===== src/rtl/dsp_pwr_seq_pkg.sv =====
// Shared definitions for the DSP power/reset sequencer: state encoding,
// default delays and a helper that tells which states keep the supply on.
package dsp_pwr_pkg;

  typedef enum logic [2:0] {
    S_OFF      = 3'd0,
    S_PWR_WAIT = 3'd1,
    S_PG_WAIT  = 3'd2,
    S_RST_HOLD = 3'd3,
    S_RUN      = 3'd4,
    S_SHUTDOWN = 3'd5,
    S_FAULT    = 3'd6
  } state_t;

  localparam int DEF_CNT_W     = 20;
  localparam int DEF_T_PWRON   = 1000;
  localparam int DEF_T_PG_TO   = 50000;
  localparam int DEF_T_RST     = 20000;
  localparam int DEF_T_OFF     = 500;
  localparam int DEF_MAX_RETRY = 3;

  // SHUTDOWN keeps the rail up until its off-delay expires.
  function automatic logic supply_on(input state_t s);
    return (s == S_PG_WAIT) || (s == S_RST_HOLD) || (s == S_RUN) || (s == S_SHUTDOWN);
  endfunction

endpackage


===== src/rtl/dsp_pwr_seq_sync2.sv =====
// Two-flop synchronizer for a single asynchronous level input.
module sync2 (
  input  logic clk,
  input  logic rst_n,
  input  logic d,
  output logic q
);

  logic meta_reg;
  logic sync_reg;

  always_ff @(posedge clk or negedge rst_n) begin
    if (!rst_n) begin
      meta_reg <= 1'b0;
      sync_reg <= 1'b0;
    end else begin
      meta_reg <= d;
      sync_reg <= meta_reg;
    end
  end

  assign q = sync_reg;

endmodule


===== src/rtl/dsp_pwr_seq.sv =====
// Power/reset sequencer for the C5509A: counted delays between supply enable,
// power-good and reset release, reverse-order shutdown and bounded retries.
module dsp_pwr_seq
  import dsp_pwr_pkg::*;
#(
  parameter int CNT_W     = DEF_CNT_W,
  parameter int T_PWRON   = DEF_T_PWRON,
  parameter int T_PG_TO   = DEF_T_PG_TO,
  parameter int T_RST     = DEF_T_RST,
  parameter int T_OFF     = DEF_T_OFF,
  parameter int MAX_RETRY = DEF_MAX_RETRY
) (
  input  logic       clk,
  input  logic       rst_n,
  input  logic       en,
  input  logic       pgood,
  output logic       pwron,
  output logic       dsp_rst_n,
  output logic       ready,
  output logic       fault,
  output logic [2:0] state
);

  logic             pgood_s;
  state_t           state_reg, state_next;
  logic [CNT_W-1:0] cnt_reg, cnt_next;
  logic [2:0]       retry_cnt_reg, retry_cnt_next;
  logic             fault_pend_reg, fault_pend_next;
  logic             fault_evt, retry_inc, cnt_done, entering;
  logic             pwron_reg, dsp_rst_n_reg, ready_reg, fault_reg;
  logic             pwron_next, dsp_rst_n_next, ready_next, fault_next;

  sync2 u_pgood_sync (
    .clk   (clk),
    .rst_n (rst_n),
    .d     (pgood),
    .q     (pgood_s)
  );

  assign cnt_done = (cnt_reg == '0);
  assign entering = (state_next != state_reg);

  // State register; outputs are registered alongside it so they move on the same edge.
  always_ff @(posedge clk or negedge rst_n) begin
    if (!rst_n) begin
      state_reg     <= S_OFF;
      pwron_reg     <= 1'b0;
      dsp_rst_n_reg <= 1'b0;
      ready_reg     <= 1'b0;
      fault_reg     <= 1'b0;
    end else begin
      state_reg     <= state_next;
      pwron_reg     <= pwron_next;
      dsp_rst_n_reg <= dsp_rst_n_next;
      ready_reg     <= ready_next;
      fault_reg     <= fault_next;
    end
  end

  always_comb begin
    state_next = state_reg;
    fault_evt  = 1'b0;
    retry_inc  = 1'b0;
    case (state_reg)
      S_OFF: begin
        if (en) state_next = S_PWR_WAIT;
      end
      S_PWR_WAIT: begin
        if (!en)           state_next = S_OFF;
        else if (cnt_done) state_next = S_PG_WAIT;
      end
      S_PG_WAIT: begin
        if (pgood_s) begin
          state_next = S_RST_HOLD;
        end else if (cnt_done) begin
          state_next = S_SHUTDOWN;
          fault_evt  = 1'b1;
        end else if (!en) begin
          state_next = S_SHUTDOWN;
        end
      end
      S_RST_HOLD: begin
        // Loss of power-good wins over a request drop so a brown-out is never masked.
        if (!pgood_s) begin
          state_next = S_SHUTDOWN;
          fault_evt  = 1'b1;
        end else if (!en) begin
          state_next = S_SHUTDOWN;
        end else if (cnt_done) begin
          state_next = S_RUN;
        end
      end
      S_RUN: begin
        if (!pgood_s) begin
          state_next = S_SHUTDOWN;
          fault_evt  = 1'b1;
        end else if (!en) begin
          state_next = S_SHUTDOWN;
        end
      end
      S_SHUTDOWN: begin
        if (cnt_done) begin
          if (!fault_pend_reg) begin
            state_next = S_OFF;
          end else if ((int'(retry_cnt_reg) < MAX_RETRY) && en) begin
            state_next = S_PWR_WAIT;
            retry_inc  = 1'b1;
          end else begin
            state_next = S_FAULT;
          end
        end
      end
      S_FAULT: begin
        if (!en) state_next = S_OFF;
      end
      default: state_next = S_OFF;
    endcase
  end

  always_comb begin
    pwron_next     = supply_on(state_next);
    dsp_rst_n_next = (state_next == S_RUN);
    ready_next     = (state_next == S_RUN);
    fault_next     = (state_next == S_FAULT);
  end

  // Shared delay counter, fault latch and retry counter.
  always_comb begin
    cnt_next        = cnt_reg;
    fault_pend_next = fault_pend_reg;
    retry_cnt_next  = retry_cnt_reg;
    if (entering) begin
      case (state_next)
        S_PWR_WAIT: cnt_next = CNT_W'(T_PWRON);
        S_PG_WAIT:  cnt_next = CNT_W'(T_PG_TO);
        S_RST_HOLD: cnt_next = CNT_W'(T_RST);
        S_SHUTDOWN: cnt_next = CNT_W'(T_OFF);
        default:    cnt_next = '0;
      endcase
    end else if (!cnt_done) begin
      cnt_next = cnt_reg - CNT_W'(1);
    end

    if (entering && (state_next == S_SHUTDOWN))   fault_pend_next = fault_evt;
    else if (entering && (state_reg == S_SHUTDOWN)) fault_pend_next = 1'b0;

    if (entering && ((state_next == S_RUN) || (state_next == S_OFF))) retry_cnt_next = 3'd0;
    else if (retry_inc)                                               retry_cnt_next = retry_cnt_reg + 3'd1;
  end

  always_ff @(posedge clk or negedge rst_n) begin
    if (!rst_n) begin
      cnt_reg        <= '0;
      retry_cnt_reg  <= 3'd0;
      fault_pend_reg <= 1'b0;
    end else begin
      cnt_reg        <= cnt_next;
      retry_cnt_reg  <= retry_cnt_next;
      fault_pend_reg <= fault_pend_next;
    end
  end

  assign pwron     = pwron_reg;
  assign dsp_rst_n = dsp_rst_n_reg;
  assign ready     = ready_reg;
  assign fault     = fault_reg;
  assign state     = state_reg;

endmodule


===== config.mk =====
export PLATFORM = ihp-sg13g2
export DESIGN_NAME = dsp_pwr_seq
export DESIGN_NICKNAME = d
export VERILOG_FILES = /design/src/rtl/dsp_pwr_seq_pkg.sv /design/src/rtl/dsp_pwr_seq_sync2.sv /design/src/rtl/dsp_pwr_seq.sv
export SDC_FILE = /design/constraint.sdc
export NUM_CORES = 1
export LEC_CHECK = 0
export BUFFER_PORTS_ARGS = -buffer_cell sg13g2_buf_2
export CORE_ASPECT_RATIO = 1.4
export CORE_MARGIN = 30
export CORE_UTILIZATION = 35
export DETAILED_ROUTE_END_ITERATION = 10
export GPL_TIMING_DRIVEN = 0
export MAX_ROUTING_LAYER = Metal4
export PLACE_DENSITY_LB_ADDON = 0.1
export SLEW_MARGIN = 10
export SYNTH_ARGS = -nofsm -noshare
export SYNTH_HDL_FRONTEND = slang
export SYNTH_SLANG_ARGS = --single-unit

===== constraint.sdc =====
create_clock -name clk -period 4.6 [get_ports clk]
set_input_delay 0.92 -clock clk [delete_from_list [all_inputs] [get_ports clk]]
set_output_delay 0.92 -clock clk [all_outputs]
set_load 0.02 [all_outputs]

-- Word level (Yosys, flattened, before mapping)
Cells that the tools add are included.
- $add $sub $neg: 2
- magnitude comparators: 1
- equality and inequality tests: 14
- multiplexer cells: 30
- reductions and logical operators: 14
- operator list (operator ; count):
    16-bit one-hot mux with 4 select lines ; 1
    3-bit two-way mux ; 16
    20-bit two-way mux ; 2
    3-bit one-hot mux with 7 select lines ; 1
    20-bit zero test ; 1
    20-bit by 1-bit subtractor with 20-bit output (second input constant) ; 1
    3-bit == test (second input constant) ; 6
    3-bit by 2-bit == test with 1-bit output (second input constant) ; 4
    1-bit two-way mux ; 9
    3-bit by 1-bit == test with 1-bit output (second input constant) ; 2
    3-bit zero test ; 2
    1-bit logical AND ; 4
    1-bit logical OR ; 4
    2-bit nonzero test ; 2
    3-bit by 1-bit adder with 3-bit output (second input constant) ; 1
    3-bit by 2-bit less-than comparator with 1-bit output (second input constant) ; 1
    3-bit != test ; 1
    2-bit by 1-bit != test with 1-bit output (second input constant) ; 1
    1-bit one-hot mux with 2 select lines ; 1
    2-bit OR reduction ; 1
- register bits after elaboration: 32
- input port bits: 4
- word-level logic and storage cells: 70

-- Logic depth before layout (Yosys ltp)
Gate-level depths: netlist (run 1).
- depth after elaboration: 10
- mapped depth: 9

-- Cells and area by module
Synthesis (run 1) repeated with hierarchy kept, for this count alone.
- cell total of the unflattened synthesis: 219
- area total of the unflattened synthesis: 3374.7 µm²
- modules (own cells, without submodules) (module ; instances ; cells an instance ; area each (µm²) ; sequential area each (µm²)):
    dsp_pwr_seq ; 1 ; 217 ; 3276.7 ; 1469.7
    sync2 ; 1 ; 2 ; 98.0 ; 98.0

-- Worst setup path before layout (run 1)
OpenSTA, ideal clock, no wires.
- path kind: input-to-reg
- start point: input en
- end point: register cnt_reg[5]
- library setup time: 0.123 ns
- arrival time: 2.131 ns
- required time: 4.477 ns
- setup slack: 2.347 ns
- stages: 8
- buffers on the path: 2
- path through: buf_2 nor2b_1 nand2_1 nor3_1 a221oi_1 nor4_2 buf_2 mux2_1
- word-level cells in the longest chain between the ends: 8
- elaborated cells on any way between the ends: 22
- those cells by class: eq/ne: 6; mux: 15; reduce/logical: 1
- RTL lines (what ; RTL line ; RTL):
    start, declared ; dsp_pwr_seq.sv:15 ; input logic en,
    1-bit logical AND ; dsp_pwr_seq.sv:105 ; end else if ((int'(retry_cnt_reg) < MAX_RETRY) && en) begin
    3-bit two-way mux ; dsp_pwr_seq.sv:105 ;
    3-bit two-way mux ; dsp_pwr_seq.sv:103 ; if (!fault_pend_reg) begin
    3-bit two-way mux ; dsp_pwr_seq.sv:102 ; if (cnt_done) begin
    3-bit one-hot mux with 7 select lines * ; dsp_pwr_seq.sv:64 ; case (state_reg)
    3-bit == test (tied with other cells) ; dsp_pwr_seq.sv:133 ; case (state_next)
    16-bit one-hot mux with 4 select lines ; dsp_pwr_seq.sv:133 ;
    20-bit two-way mux ; dsp_pwr_seq.sv:132 ; if (entering) begin
    end signal, assigned ; dsp_pwr_seq.sv:157 ; cnt_reg <= cnt_next;
    end, declared ; dsp_pwr_seq.sv:26 ; logic [CNT_W-1:0] cnt_reg, cnt_next;
Mark *: on every way between the ends. The rest lies on a longest branch, timed or not.
A chain may end at the register's enable or synchronous reset.

-- Worst setup path after layout (run 1)
Ends and elaborated chain as after synthesis.

==> PnR_summary.wiki, run 1 <==
{| class="wikitable"
! Metric !! Value
|-
| Total setup violations reported at the end of the flow || 0
|-
| Max-fanout violation count || 0
|-
| Ratio of total power to cell area || approximately 300 mW/mm^2
|-
| Root Driver || buf_4
|-
| Mean area per synthesized cell || between 15 and 20 um^2
|-
| Core Box Area || about 0.0094 mm^2
|-
| Area of the mapped netlist || 0.00336 mm^2
|-
| Antenna diode count || 0
|-
| Worst supply voltage drop on vdd || 1.80 mV
|-
| Clock latency of the later-clocked register in the worst-skew pair || 220 ps
|-
| Post-Route Setup TNS || 0 ps
|-
| Number of max-slew violations in the final report || 0
|-
| Routability-driven placement congestion ratio || 0.569
|-
| Number of warnings reported in the yosys synthesis log || 1
|-
| Total number of H-tree levels || 3
|-
| Fmax || between 0.3 and 0.4 GHz
|-
| Critical path required time || 4700 ps
|-
| Number of flip-flops in the largest register || 20
|-
| Aggregate routed wire length || ~6600 um
|-
| Period utilization || 0.554
|-
| Actual transition at the worst max-transition pin || between 400 and 500 ps
|-
| Startpoint type of the worst setup path || primary input
|-
| TritonCTS clock tree || built
|-
| Arr. time, crit path || roughly 2700 ps
|-
| Combined buffer and inverter count along the critical path || 5
|-
| Vias per Instance || between 6 and 7
|-
| Initial Util || 0.359
|-
| Detailed placement HPWL || 5130 um
|-
| Post CTS Setup Buffer Count || 0
|-
| Placed Cells || approximately 240
|-
| Post-route antenna net violation count || 0
|-
| Height of the die || 176 um
|-
| Final instance count without filler cells || 252
|-
| Outcome || completed
|-
| Count of input and output buffers || 9
|-
| Clock net sink count || 32
|-
| Die Area || around 0.025 mm^2
|-
| Via count of the first global-routing pass || 1,663
|-
| Number of design rule violations left after detail routing || 0
|-
| Remaining max-slew budget at the tightest pin || 0.822
|-
| Horizontal extent of the die || 143 um
|-
| CTS-repair resized insts || 0
|-
| Share of final-layout standard cells stronger than drive strength 1 || 0.103
|-
| Cts bufs inserted || 9
|-
| Post-synth cell types || 29
|-
| Number of buffers added to fix hold violations after cts || 0
|-
| Cell breakdown of the critical path || buf_2 -> buf_1 -> inv_1 -> nor2_1 -> a221oi_1 -> and3_1 -> nor4_2 -> buf_2 -> buf_1 -> mux2_1
|-
| Area growth from synthesis to layout || 9.13%
|-
| Area taken by flip-flops and latches || around 0.0016 mm^2
|-
| Aggregate global-route resource usage || 0.0533
|-
| Post-synthesis sequential element count || 32
|-
| Detailed-route via count || approximately 1,700
|-
| Count of mapped cells out of synthesis || around 220
|-
| Wire length of the first global-routing pass || between 10,000 and 15,000 um
|-
| Antenna violations before repair || 0
|-
| Pin count of the biggest net entering global routing || 9
|-
| Crit Path Class || in -> reg
|-
| # IOs || 11
|-
| Reported max-cap violation count || 0
|-
| Sequential element share of the synthesized area || 0.467
|-
| Final count of hold timing violations || 0
|-
| Post-route minimum period || 2550 ps
|-
| Nature of the critical path endpoint || register
|-
| Net count reported at finish || about 260
|-
| Filler instances || about 620
|-
| Class of the tightest hold or removal check || reg -> reg
|-
| Setup slack of the most critical reg-to-reg path || ~2500 ps
|-
| Row Count || 30
|-
| Overflow left after global routing || 0
|-
| CP max FO || 8
|-
| Area of all placed cells without fillers || 0.00367 mm^2
|-
| Delay contributed by the slowest stage of the critical path || slightly above 400 ps
|-
| Cell Area, Placed || about 0.0035 mm^2
|-
| Top delay family on crit path || buffers and inverters
|-
| Critical-path top delay cell || nor4_2
|-
| Post-Syn Nets || ~230
|-
| Area of combinational cells with multiple inputs || approximately 0.0017 mm^2
|-
| Wire length per cell || between 20 and 30 um
|-
| Tap cells || 0
|-
| Violation count after the first detailed-routing iteration || 79
|-
| Setup clock skew after layout || approximately 4.8 ps
|-
| First-pass iteration count of the detailed router || 4
|-
| Leakage || approximately 370 nW
|-
| Clock transition at the registers of the reported paths || about 40 ps
|-
| CTS Buffer Depth || 2
|-
| RSZ-0062 raised after global routing || false
|}
## layout make-up
class                           instances  area share
Sequential cell                        32       0.428
Multi-Input combinational cell        171       0.457
Buffer                                  9      0.0188
Clock buffer                            9      0.0356
Timing Repair Buffer                   22      0.0480
Inverter                                9      0.0134
## worst paths after layout
check                      cells after the start             startpoint                to
max in group asynchronous                      3                  rst_n        cnt_reg[2]
hold reg to reg                                0  u_pgood_sync.meta_reg    u_pgood_sync.q
hold / removal                                 0  u_pgood_sync.meta_reg    u_pgood_sync.q
setup reg to reg                               9             cnt_reg[4]        cnt_reg[5]
setup / recovery                              10                     en        cnt_reg[5]
min in group asynchronous                      2                  rst_n  retry_cnt_reg[2]
## synthesized netlist by cell type
| cell | number | area, um^2 |
|---|---|---|
| dfrbpq_1 | 32 | 1570 |
| o21ai_1 | 24 | 218 |
| nor2_1 | 20 | 145 |
| a21oi_1 | 18 | 163 |
| nand2_1 | 15 | 109 |
| and2_1 | 14 | 127 |
| nor2b_1 | 11 | 99.8 |
| nor3_1 | 11 | 99.8 |
| inv_1 | 9 | 49.0 |
| nand2b_1 | 9 | 81.6 |
| nand3_1 | 8 | 72.6 |
| buf_1 | 7 | 50.8 |
| xnor2_1 | 6 | 87.1 |
| nor4_1 | 5 | 54.4 |
| a21o_1 | 3 | 38.1 |
| a221oi_1 | 3 | 43.5 |
| and3_1 | 3 | 38.1 |
| nor4_2 | 3 | 65.3 |
| or2_1 | 3 | 27.2 |
| xor2_1 | 3 | 43.5 |
| a22oi_1 | 2 | 21.7 |
| buf_2 | 2 | 18.1 |
| mux2_1 | 2 | 36.3 |
| or3_1 | 2 | 25.4 |
| or4_1 | 2 | 29.0 |
| nand2_2 | 1 | 10.9 |
| nand2b_2 | 1 | 14.5 |
| nand3b_1 | 1 | 12.7 |
| nor2_2 | 1 | 10.9 |
## layer usage
layer,share of wire,vias up,wire (um),global-route usage
Metal1,-,857,-,-
Metal2,0.56,747,3680,0.102
Metal3,0.39,56,2600,0.0546
Metal4,0.053,0,348,0.00323
Metal5,0,-,0,-
## through the flow
| step | utilization | total power, mW | hold slack (ps) | setup WS [ps] |
|---|---|---|---|---|
| final | 0.392 | 1.11 | 196 | 2050 |
| after global routing | 0.392 | 1.18 | 203 | 1920 |
| after global placement | 0.368 | 0.967 | 185 | 1860 |
| after CTS | 0.392 | 1.12 | 197 | 2040 |
| after detailed placement | 0.378 | 0.975 | 187 | 1800 |
| after floorplan | - | 0.849 | 184 | 2350 |
## kinds of logic (layout without fill, tap and decap cells)
kind of cell,Yosys count,after routing,share of synthesized area
AND/OR/NAND/NOR,110,110,0.305
AO/OA/AOI/OAI,50,50,0.144
flip-flops,32,32,0.467
buffers and inverters,18,49,0.0351
XOR/XNOR,9,9,0.0389
multiplexers,2,2,0.0108
## cell usage in the layout (no fill, tap or decap), types with 2 or more instances in the layout
master	instances
nand3_1	8
and2_1	14
xnor2_1	6
xor2_1	3
nand2_1	15
buf_4	9
nand2b_1	9
and3_1	3
nor3_1	11
or2_1	3
mux2_1	2
a21o_1	3
a21oi_1	18
inv_1	9
a221oi_1	3
nor2b_1	11
or3_1	2
buf_2	11
a22oi_1	2
or4_1	2
nor4_2	3
nor2_1	20
o21ai_1	24
nor4_1	5
buf_1	20
dfrbpq_1	32
## power by group
group          total (mW)  internal (mW)  switching (mW)
clock               0.138         0.0714          0.0660
combinational       0.431          0.173           0.258
sequential          0.538          0.498          0.0400
total                1.11          0.743           0.364
Power figures use the tool's default switching activity.
==> run 2: changes to the inputs <==
--- a/config.mk
+++ b/config.mk
@@ -5,6 +5,7 @@
 export SDC_FILE = /design/constraint.sdc
 export NUM_CORES = 1
 export LEC_CHECK = 0
+export ABC_AREA = 1
 export BUFFER_PORTS_ARGS = -buffer_cell sg13g2_buf_2
 export CORE_ASPECT_RATIO = 1.4
 export CORE_MARGIN = 30
==> constraint.sdc (replaced) <==
create_clock -name clk -period 2.45 [get_ports clk]
set_input_delay 0.49 -clock clk [delete_from_list [all_inputs] [get_ports clk]]
set_output_delay 0.49 -clock clk [all_outputs]
set_load 0.02 [all_outputs]
==> run 2 against run 1 <==
Net effect:
- design area shrank 5.1%
- combinational power increased by 87%
- sequential share of layout area rose by 2.3 points
- non-clock buffer count shrank 6
- clock-buffer cell count is the same
- critical path type is now reg -> reg
- critical endpoint is now cnt_reg[6]
- largest cell class is now flip-flops and latches
==> PnR_summary.wiki, run 2 <==
{| class="wikitable"
! Metric !! Value
|-
| Setup clock skew after layout || 3.02 ps (-1.77 ps)
|-
| Clock transition at the registers of the reported paths || 40 ps (about the same)
|-
| Horizontal extent of the die || 140 um (-1.7%)
|-
| Period utilization || 0.889
|-
| Initial Util || 0.361 (+0.00202)
|-
| CTS Buffer Depth || 2 (unchanged)
|-
| Leakage || 341 nW (-6.5%)
|-
| Fmax || 0.459 GHz
|-
| Wire length of the first global-routing pass || 9140 um (-13%)
|-
| Height of the die || 173 um (-1.9%)
|-
| Count of mapped cells out of synthesis || 218 (-1.4%)
|-
| Actual transition at the worst max-transition pin || 331 ps (-114 ps)
|-
| RSZ-0062 raised after global routing || false
|-
| Aggregate global-route resource usage || 0.0492 (-0.00411)
|-
| Area growth from synthesis to layout || 9.67%
|-
| Arr. time, crit path || 2290 ps (-360 ps)
|-
| Routability-driven placement congestion ratio || 0.598 (+5.0%)
|-
| Filler instances || 582 (-6.0%)
|-
| Core Box Area || 0.00879 mm^2 (-6.1%)
|-
| Ratio of total power to cell area || 588 mW/mm^2 (+95%)
|-
| Wire length per cell || 22.6 um (-14%)
|-
| Nature of the critical path endpoint || register
|-
| Post-synthesis compound-gate area fraction || 0.118 (-0.0257)
|-
| Post-route minimum period || approximately 2200 ps
|-
| Total setup violations reported at the end of the flow || 0 (unchanged)
|-
| Vias per Instance || 5.67 (-14%)
|-
| Root Driver || buf_4
|-
| Multiplexer share of the synthesized area || 0 (-0.0108)
|-
| Highest-count cells in the layout ignoring fill and taps || nand2_1, dfrbpq_1, inv_1, a21oi_1, nor2_1
|-
| Path depth of the worst reg2reg path || 21 (+12)
|-
| CP max FO || 8 (unchanged)
|-
| Worst supply voltage drop on vdd || 6.99 mV (+290%)
|-
| Row Count || 29 (-3.3%)
|-
| Startpoint type of the worst setup path || register
|-
| Detailed placement HPWL || 4370 um (-15%)
|-
| Max-fanout violation count || 0 (unchanged)
|-
| Antenna diode count || 0 (unchanged)
|-
| Cts bufs inserted || 9 (unchanged)
|-
| Mean area per synthesized cell || 14.5 um^2 (-4.3%)
|-
| Overflow left after global routing || 0 (unchanged)
|-
| Post-route antenna net violation count || 0 (unchanged)
|-
| Via count of the first global-routing pass || 1,489 (-10%)
|-
| Tap cells || 0 (unchanged)
|-
| Post-Syn Nets || 222 (-1.3%)
|-
| Synth cell count leaders || dfrbpq_1, nand2_1, inv_1
|-
| Cell taking the most area after synthesis || dfrbpq_1
|-
| Count of input and output buffers || 10 (+1)
|-
| Post-Route Setup TNS || 0 ps (unchanged)
|-
| Xor-xnor portion of the synthesized cell area || 0.0320 (-0.00684)
|-
| Remaining max-slew budget at the tightest pin || 0.868 (+0.0453)
|-
| Simple-Gate Fraction of Synth Area || 0.276 (-0.0288)
|-
| Antenna violations before repair || 0 (unchanged)
|-
| Violation count after the first detailed-routing iteration || 69 (-13%)
|-
| Post-synth cell types || 24 (-17%)
|-
| Commonest register cell after synthesis || dfrbpq_1
|-
| Number of warnings reported in the yosys synthesis log || 1 (unchanged)
|-
| Total number of H-tree levels || 3 (unchanged)
|-
| Crit Path Class || reg -> reg
|-
| Largest family of logic cells by synthesized area || simple AND/OR/NAND/NOR gates
|-
| Die Area || 0.0242 mm^2 (-3.5%)
|-
| Share of final-layout standard cells stronger than drive strength 1 || 0.157 (+0.0541)
|-
| Class of the tightest hold or removal check || reg -> reg
|-
| Number of max-slew violations in the final report || 0 (unchanged)
|-
| Pin count of the biggest net entering global routing || 9 (unchanged)
|-
| Post-synthesis sequential element count || 32 (unchanged)
|-
| Number of flip-flops in the largest register || 20 (unchanged)
|-
| Final count of hold timing violations || 0 (unchanged)
|-
| Sequential element share of the synthesized area || 0.494 (+0.0277)
|-
| Main area contributors after synthesis || dfrbpq_1, nand2_1, a21oi_1
|-
| # IOs || 11 (unchanged)
|-
| Aggregate routed wire length || 5600 um (-15%)
|-
| Clock latency of the later-clocked register in the worst-skew pair || 230 ps (about the same)
|-
| Clock net sink count || 32 (unchanged)
|-
| Area share of the leading cell type in the synthesized netlist || 0.494 (+0.0277)
|-
| Detailed-route via count || 1,405 (-15%)
|-
| Reported max-cap violation count || 0 (unchanged)
|-
| Area of the mapped netlist || 0.00317 mm^2 (-5.6%)
|-
| First-pass iteration count of the detailed router || 4 (unchanged)
|-
| Worst hold stages || 0 (unchanged)
|-
| Outcome || completed
|-
| Critical path required time || 2560 ps (-2140 ps)
|-
| Post-layout power || 2.05 mW (+85%)
|-
| Number of design rule violations left after detail routing || 0 (unchanged)
|-
| Net count reported at finish || 254 (-1.6%)
|-
| TritonCTS clock tree || built
|}
run 2: logic make-up after synthesis:
group           count (synthesis)
compound gates                 39
flops                          32
buf+inv                        37
xor+xnor                        7
simple gates                  103
run 2: final timing paths:
| kind | start | slack, ps | end |
|---|---|---|---|
| worst min register to register | u_pgood_sync.meta_reg | 200 | u_pgood_sync.q |
| worst max register to register | cnt_reg[0] | 270 | cnt_reg[6] |
| max in group asynchronous | rst_n | 1560 | cnt_reg[17] |
| worst min-delay path | u_pgood_sync.meta_reg | 200 | u_pgood_sync.q |
| worst max-delay path | cnt_reg[0] | 270 | cnt_reg[6] |
| min in group asynchronous | rst_n | 590 | cnt_reg[9] |
run 2: repair_timing:
action                                  in CTS  in global routing
endpoints found under the setup margin       0                 13
setup buffers                                0                  2
hold buffers                                 0                  0
resized for setup                            0                  2
endpoints found under the hold margin        0                  0
run 2: power breakdown:
| group | internal, mW | switching [mW] |
|---|---|---|
| Sequential | 0.931 | 0.0536 |
| Combinational | 0.338 | 0.468 |
| Clock | 0.134 | 0.122 |
| Total | 1.40 | 0.643 |
run 2: worst max-delay path, stage by stage (launching register included):
cell and delay (ps):
dfrbpq_1 210, nor2_2 80, nand2_2 70, nor2_2 140, nand4_1 140, buf_2 110
nor2_2 70, nand3_1 80, buf_4 100, buf_2 120, nor2b_2 80, nor2b_1 80
nand2_2 80, nand2_1 60, nand2_1 50, nand2_2 90, buf_8 100, buf_1 140
nand3_1 110, nand2_2 60, nor2b_1 70, nor2b_1 40
run 2: per-layer routing:
| metal | vias to the layer above | wire length [um] | track usage |
|---|---|---|---|
| Metal5 | - | 0 | - |
| Metal4 | 0 | 190 | 0.00173 |
| Metal3 | 20 | 2160 | 0.0499 |
| Metal2 | 604 | 3240 | 0.0958 |
| Metal1 | 781 | - | - |
run 2: final cells by class:
cell class	instances	area, um^2	area share
sequential	32	1570	0.451
multi-input combinational	149	1350	0.389
inverter	33	183	0.0527
timing repair buffer	21	176	0.0506
clock buffer	9	131	0.0376
buffer	4	68.9	0.0198
run 2: per-stage QoR:
| step | cells | setup WS, ps | hold WS (ps) | util | area, um^2 |
|---|---|---|---|---|---|
| CTS | 246 | 40.8 | 197 | 0.394 | 3460 |
| global placement | 228 | 396 | 185 | 0.371 | 3260 |
| global route | 248 | 48.6 | 200 | 0.396 | 3480 |
| detailed placement | 237 | 41.5 | 187 | 0.379 | 3330 |
| finish | 248 | 271 | 196 | 0.396 | 3480 |
| floorplan | 218 | 785 | 184 | - | 3170 |
==> run 3: changes to the inputs <==
--- a/config.mk
+++ b/config.mk
@@ -7,9 +7,8 @@
 export LEC_CHECK = 0
 export ABC_AREA = 1
 export BUFFER_PORTS_ARGS = -buffer_cell sg13g2_buf_2
-export CORE_ASPECT_RATIO = 1.4
 export CORE_MARGIN = 30
-export CORE_UTILIZATION = 35
+export CORE_UTILIZATION = 60
 export DETAILED_ROUTE_END_ITERATION = 10
 export GPL_TIMING_DRIVEN = 0
 export MAX_ROUTING_LAYER = Metal4
==> run 3 against run 2 <==
Net effect:
- flip-flop and latch count did not move
- non-clock buffer count shrank 1
- worst setup slack worse by 90 ps
- sequential share of layout area about the same
- critical path depth stayed put
- wire length fell by 5.7%
- combinational power barely moved
- via count grew 5.7%
- critical path type unchanged
==> PnR_summary.wiki, run 3 (same netlist as run 2, synthesis figures left out) <==
{| class="wikitable"
! Metric !! Value
|-
| Die Area || 0.0176 mm^2 (-27%)
|-
| Net count reported at finish || 253 (-0.39%)
|-
| Pin count of the biggest net entering global routing || 9 (unchanged)
|-
| Crit Path Class || reg -> reg
|-
| Wire length of the first global-routing pass || 8970 um (-1.9%)
|-
| TritonCTS clock tree || built
|-
| Row Count || 19 (-34%)
|-
| RSZ-0062 raised after global routing || false
|-
| Reported max-cap violation count || 0 (unchanged)
|-
| Final count of hold timing violations || 0 (unchanged)
|-
| Arr. time, crit path || 2380 ps (+90 ps)
|-
| Detailed-route via count || 1,485 (+5.7%)
|-
| CTS Buffer Depth || 2 (unchanged)
|-
| Post-layout power || 2.05 mW (about the same)
|-
| Startpoint of the worst setup timing path || cnt_reg[0]
|-
| Leakage || 126 nW (-63%)
|-
| Total number of H-tree levels || 3 (unchanged)
|-
| Aggregate routed wire length || 5280 um (-5.7%)
|-
| Placement-stage worst setup slack || 86.1 ps (+44.5 ps)
|-
| Core Box Area || 0.00517 mm^2 (-41%)
|-
| Detailed placement HPWL || 4120 um (-5.7%)
|-
| Horizontal extent of the die || 133 um (-5.5%)
|-
| Placed Cells || 237 (unchanged)
|-
| Clock latency of the later-clocked register in the worst-skew pair || 220 ps (about the same)
|-
| # IOs || 11 (unchanged)
|-
| Outcome || completed
|-
| Post-route minimum period || 2270 ps (+90.0 ps)
|-
| Critical path required time || 2560 ps (about the same)
|-
| Clock transition at the registers of the reported paths || 40 ps (about the same)
|-
| Routing layer with the top usage in global route || Metal2
|-
| Area growth from synthesis to layout || 9.55%
|-
| Remaining max-slew budget at the tightest pin || 0.876 (+0.00833)
|-
| Routability-driven placement congestion ratio || 0.580 (-3.0%)
|-
| Initial Util || 0.613 (+0.252)
|-
| Aggregate global-route resource usage || 0.0621 (+0.0129)
|-
| Max-fanout violation count || 0 (unchanged)
|-
| Area of all placed cells without fillers || 0.00347 mm^2 (-0.10%)
|-
| Metal2 demand-to-capacity share in global routing || 0.112 (+0.0165)
|-
| Highest-count cells in the layout ignoring fill and taps || nand2_1, dfrbpq_1, inv_1, a21oi_1, nor2_1
|-
| Worst supply voltage drop on vdd || 7.02 mV (+0.42%)
|-
| Filler instances || 259 (-55%)
|-
| Number of design rule violations left after detail routing || 0 (unchanged)
|-
| Cts bufs inserted || 9 (unchanged)
|-
| Ratio of total power to cell area || 589 mW/mm^2 (+0.14%)
|-
| Beginning of the worst hold path || u_pgood_sync.meta_reg
|-
| Fmax || 0.441 GHz (-4.0%)
|-
| Via count of the first global-routing pass || 1,563 (+5.0%)
|-
| Slack of the critical path || 181 ps (-90.0 ps)
|-
| Antenna violations before repair || 0 (unchanged)
|-
| Number of max-slew violations in the final report || 0 (unchanged)
|-
| CP max FO || 8 (unchanged)
|-
| First-pass iteration count of the detailed router || 4 (unchanged)
|-
| Post-route antenna net violation count || 0 (unchanged)
|-
| Startpoint type of the worst setup path || register
|-
| Antenna diode count || 0 (unchanged)
|-
| Metal4 capacity usage during global routing || 0.00391 (+0.00217)
|-
| Count of input and output buffers || 10 (unchanged)
|-
| Post-Route Setup TNS || 0 ps (unchanged)
|-
| Height of the die || 133 um (-23%)
|-
| Wire length per cell || 21.4 um (-5.3%)
|-
| Total setup violations reported at the end of the flow || 0 (unchanged)
|-
| Vias per Instance || 6.01 (+6.1%)
|-
| Final instance count without filler cells || 247 (-0.40%)
|-
| Number of flip-flops in the largest register || 20 (unchanged)
|-
| Overflow left after global routing || 0 (unchanged)
|-
| Nature of the critical path endpoint || register
|-
| Grt Metal3 use || 0.0684 (+0.0185)
|-
| Period utilization || 0.926 (+0.0368)
|-
| Class of the tightest hold or removal check || reg -> reg
|-
| Violation count after the first detailed-routing iteration || 103 (+49%)
|-
| Setup clock skew after layout || 6.36 ps (+3.34 ps)
|-
| Root Driver || buf_4
|-
| Tap cells || 0 (unchanged)
|-
| Launch point of the worst reg-to-reg path || cnt_reg[0]
|-
| Clock net sink count || 32 (unchanged)
|-
| Cell Area, Placed || 0.00333 mm^2 (unchanged)
|-
| Share of final-layout standard cells stronger than drive strength 1 || 0.154 (-0.00341)
|-
| Actual transition at the worst max-transition pin || 311 ps (-20.9 ps)
|-
| Number of buffers added to fix hold violations after cts || 0 (unchanged)
|}
[run 3: cell count changes in the layout (fill, tap and decap cells not counted), sizes merged]
| cell | change |
|---|---|
| buf | -1 |
[run 3: area by class of cell]
type / count / area (um^2) / area share
inverters: 33 / 183 / 0.0527
multi-input cells: 149 / 1350 / 0.389
flip-flops and latches: 32 / 1570 / 0.451
plain buffers: 4 / 68.9 / 0.0198
clock buffers: 9 / 131 / 0.0376
repair buffers: 20 / 172 / 0.0496
[run 3: power by group]
part / total (mW) / internal (mW) / switching [mW]
combinational: 0.807 / 0.334 / 0.473
sequential: 0.986 / 0.931 / 0.0550
clock: 0.253 / 0.134 / 0.119
total: 2.05 / 1.40 / 0.647
[run 3: through the flow]
stage	util	hold WS, ps
after floorplan	-	184
after global placement	0.631	189
after detailed placement	0.644	190
after CTS	0.669	200
after global routing	0.672	203
final	0.672	197
[run 3: critical path, cell delays in order, from the launching register on]
cell and delay [ps]:
dfrbpq_1 200, nor2_2 80, nand2_2 70, nor2_2 130, nand4_1 160, buf_4 120
nor2_2 70, nand3_1 90, buf_4 100, buf_2 130, nor2b_2 100, nor2b_1 80
nand2_2 70, nand2_1 60, nand2_1 50, nand2_2 90, buf_8 100, buf_1 150
nand3_1 110, nand2_2 70, nor2b_1 80, nor2b_1 40
[run 3: path summary, 6_finish.rpt]
check / end / slack (ps) / cells past startpoint
max: cnt_reg[8] / 180 / 21
min: u_pgood_sync.q / 200 / 0
max reg2reg: cnt_reg[8] / 180 / 21
min reg2reg: u_pgood_sync.q / 200 / 0
max in group asynchronous: fault / 1330 / 4
min in group asynchronous: cnt_reg[4] / 560 / 2
[run 3: what timing repair did]
action | 4_1_cts | 5_1_grt
setup endpoints to repair | 0 | 11
resized for setup | 0 | 1
setup buffers | 0 | 1
[run 3: metal layers]
layer | wire, um | vias up
Metal1 | - | 782
Metal2 | 2810 | 658
Metal3 | 2230 | 45
Metal4 | 241 | 0
Metal5 | 0 | -
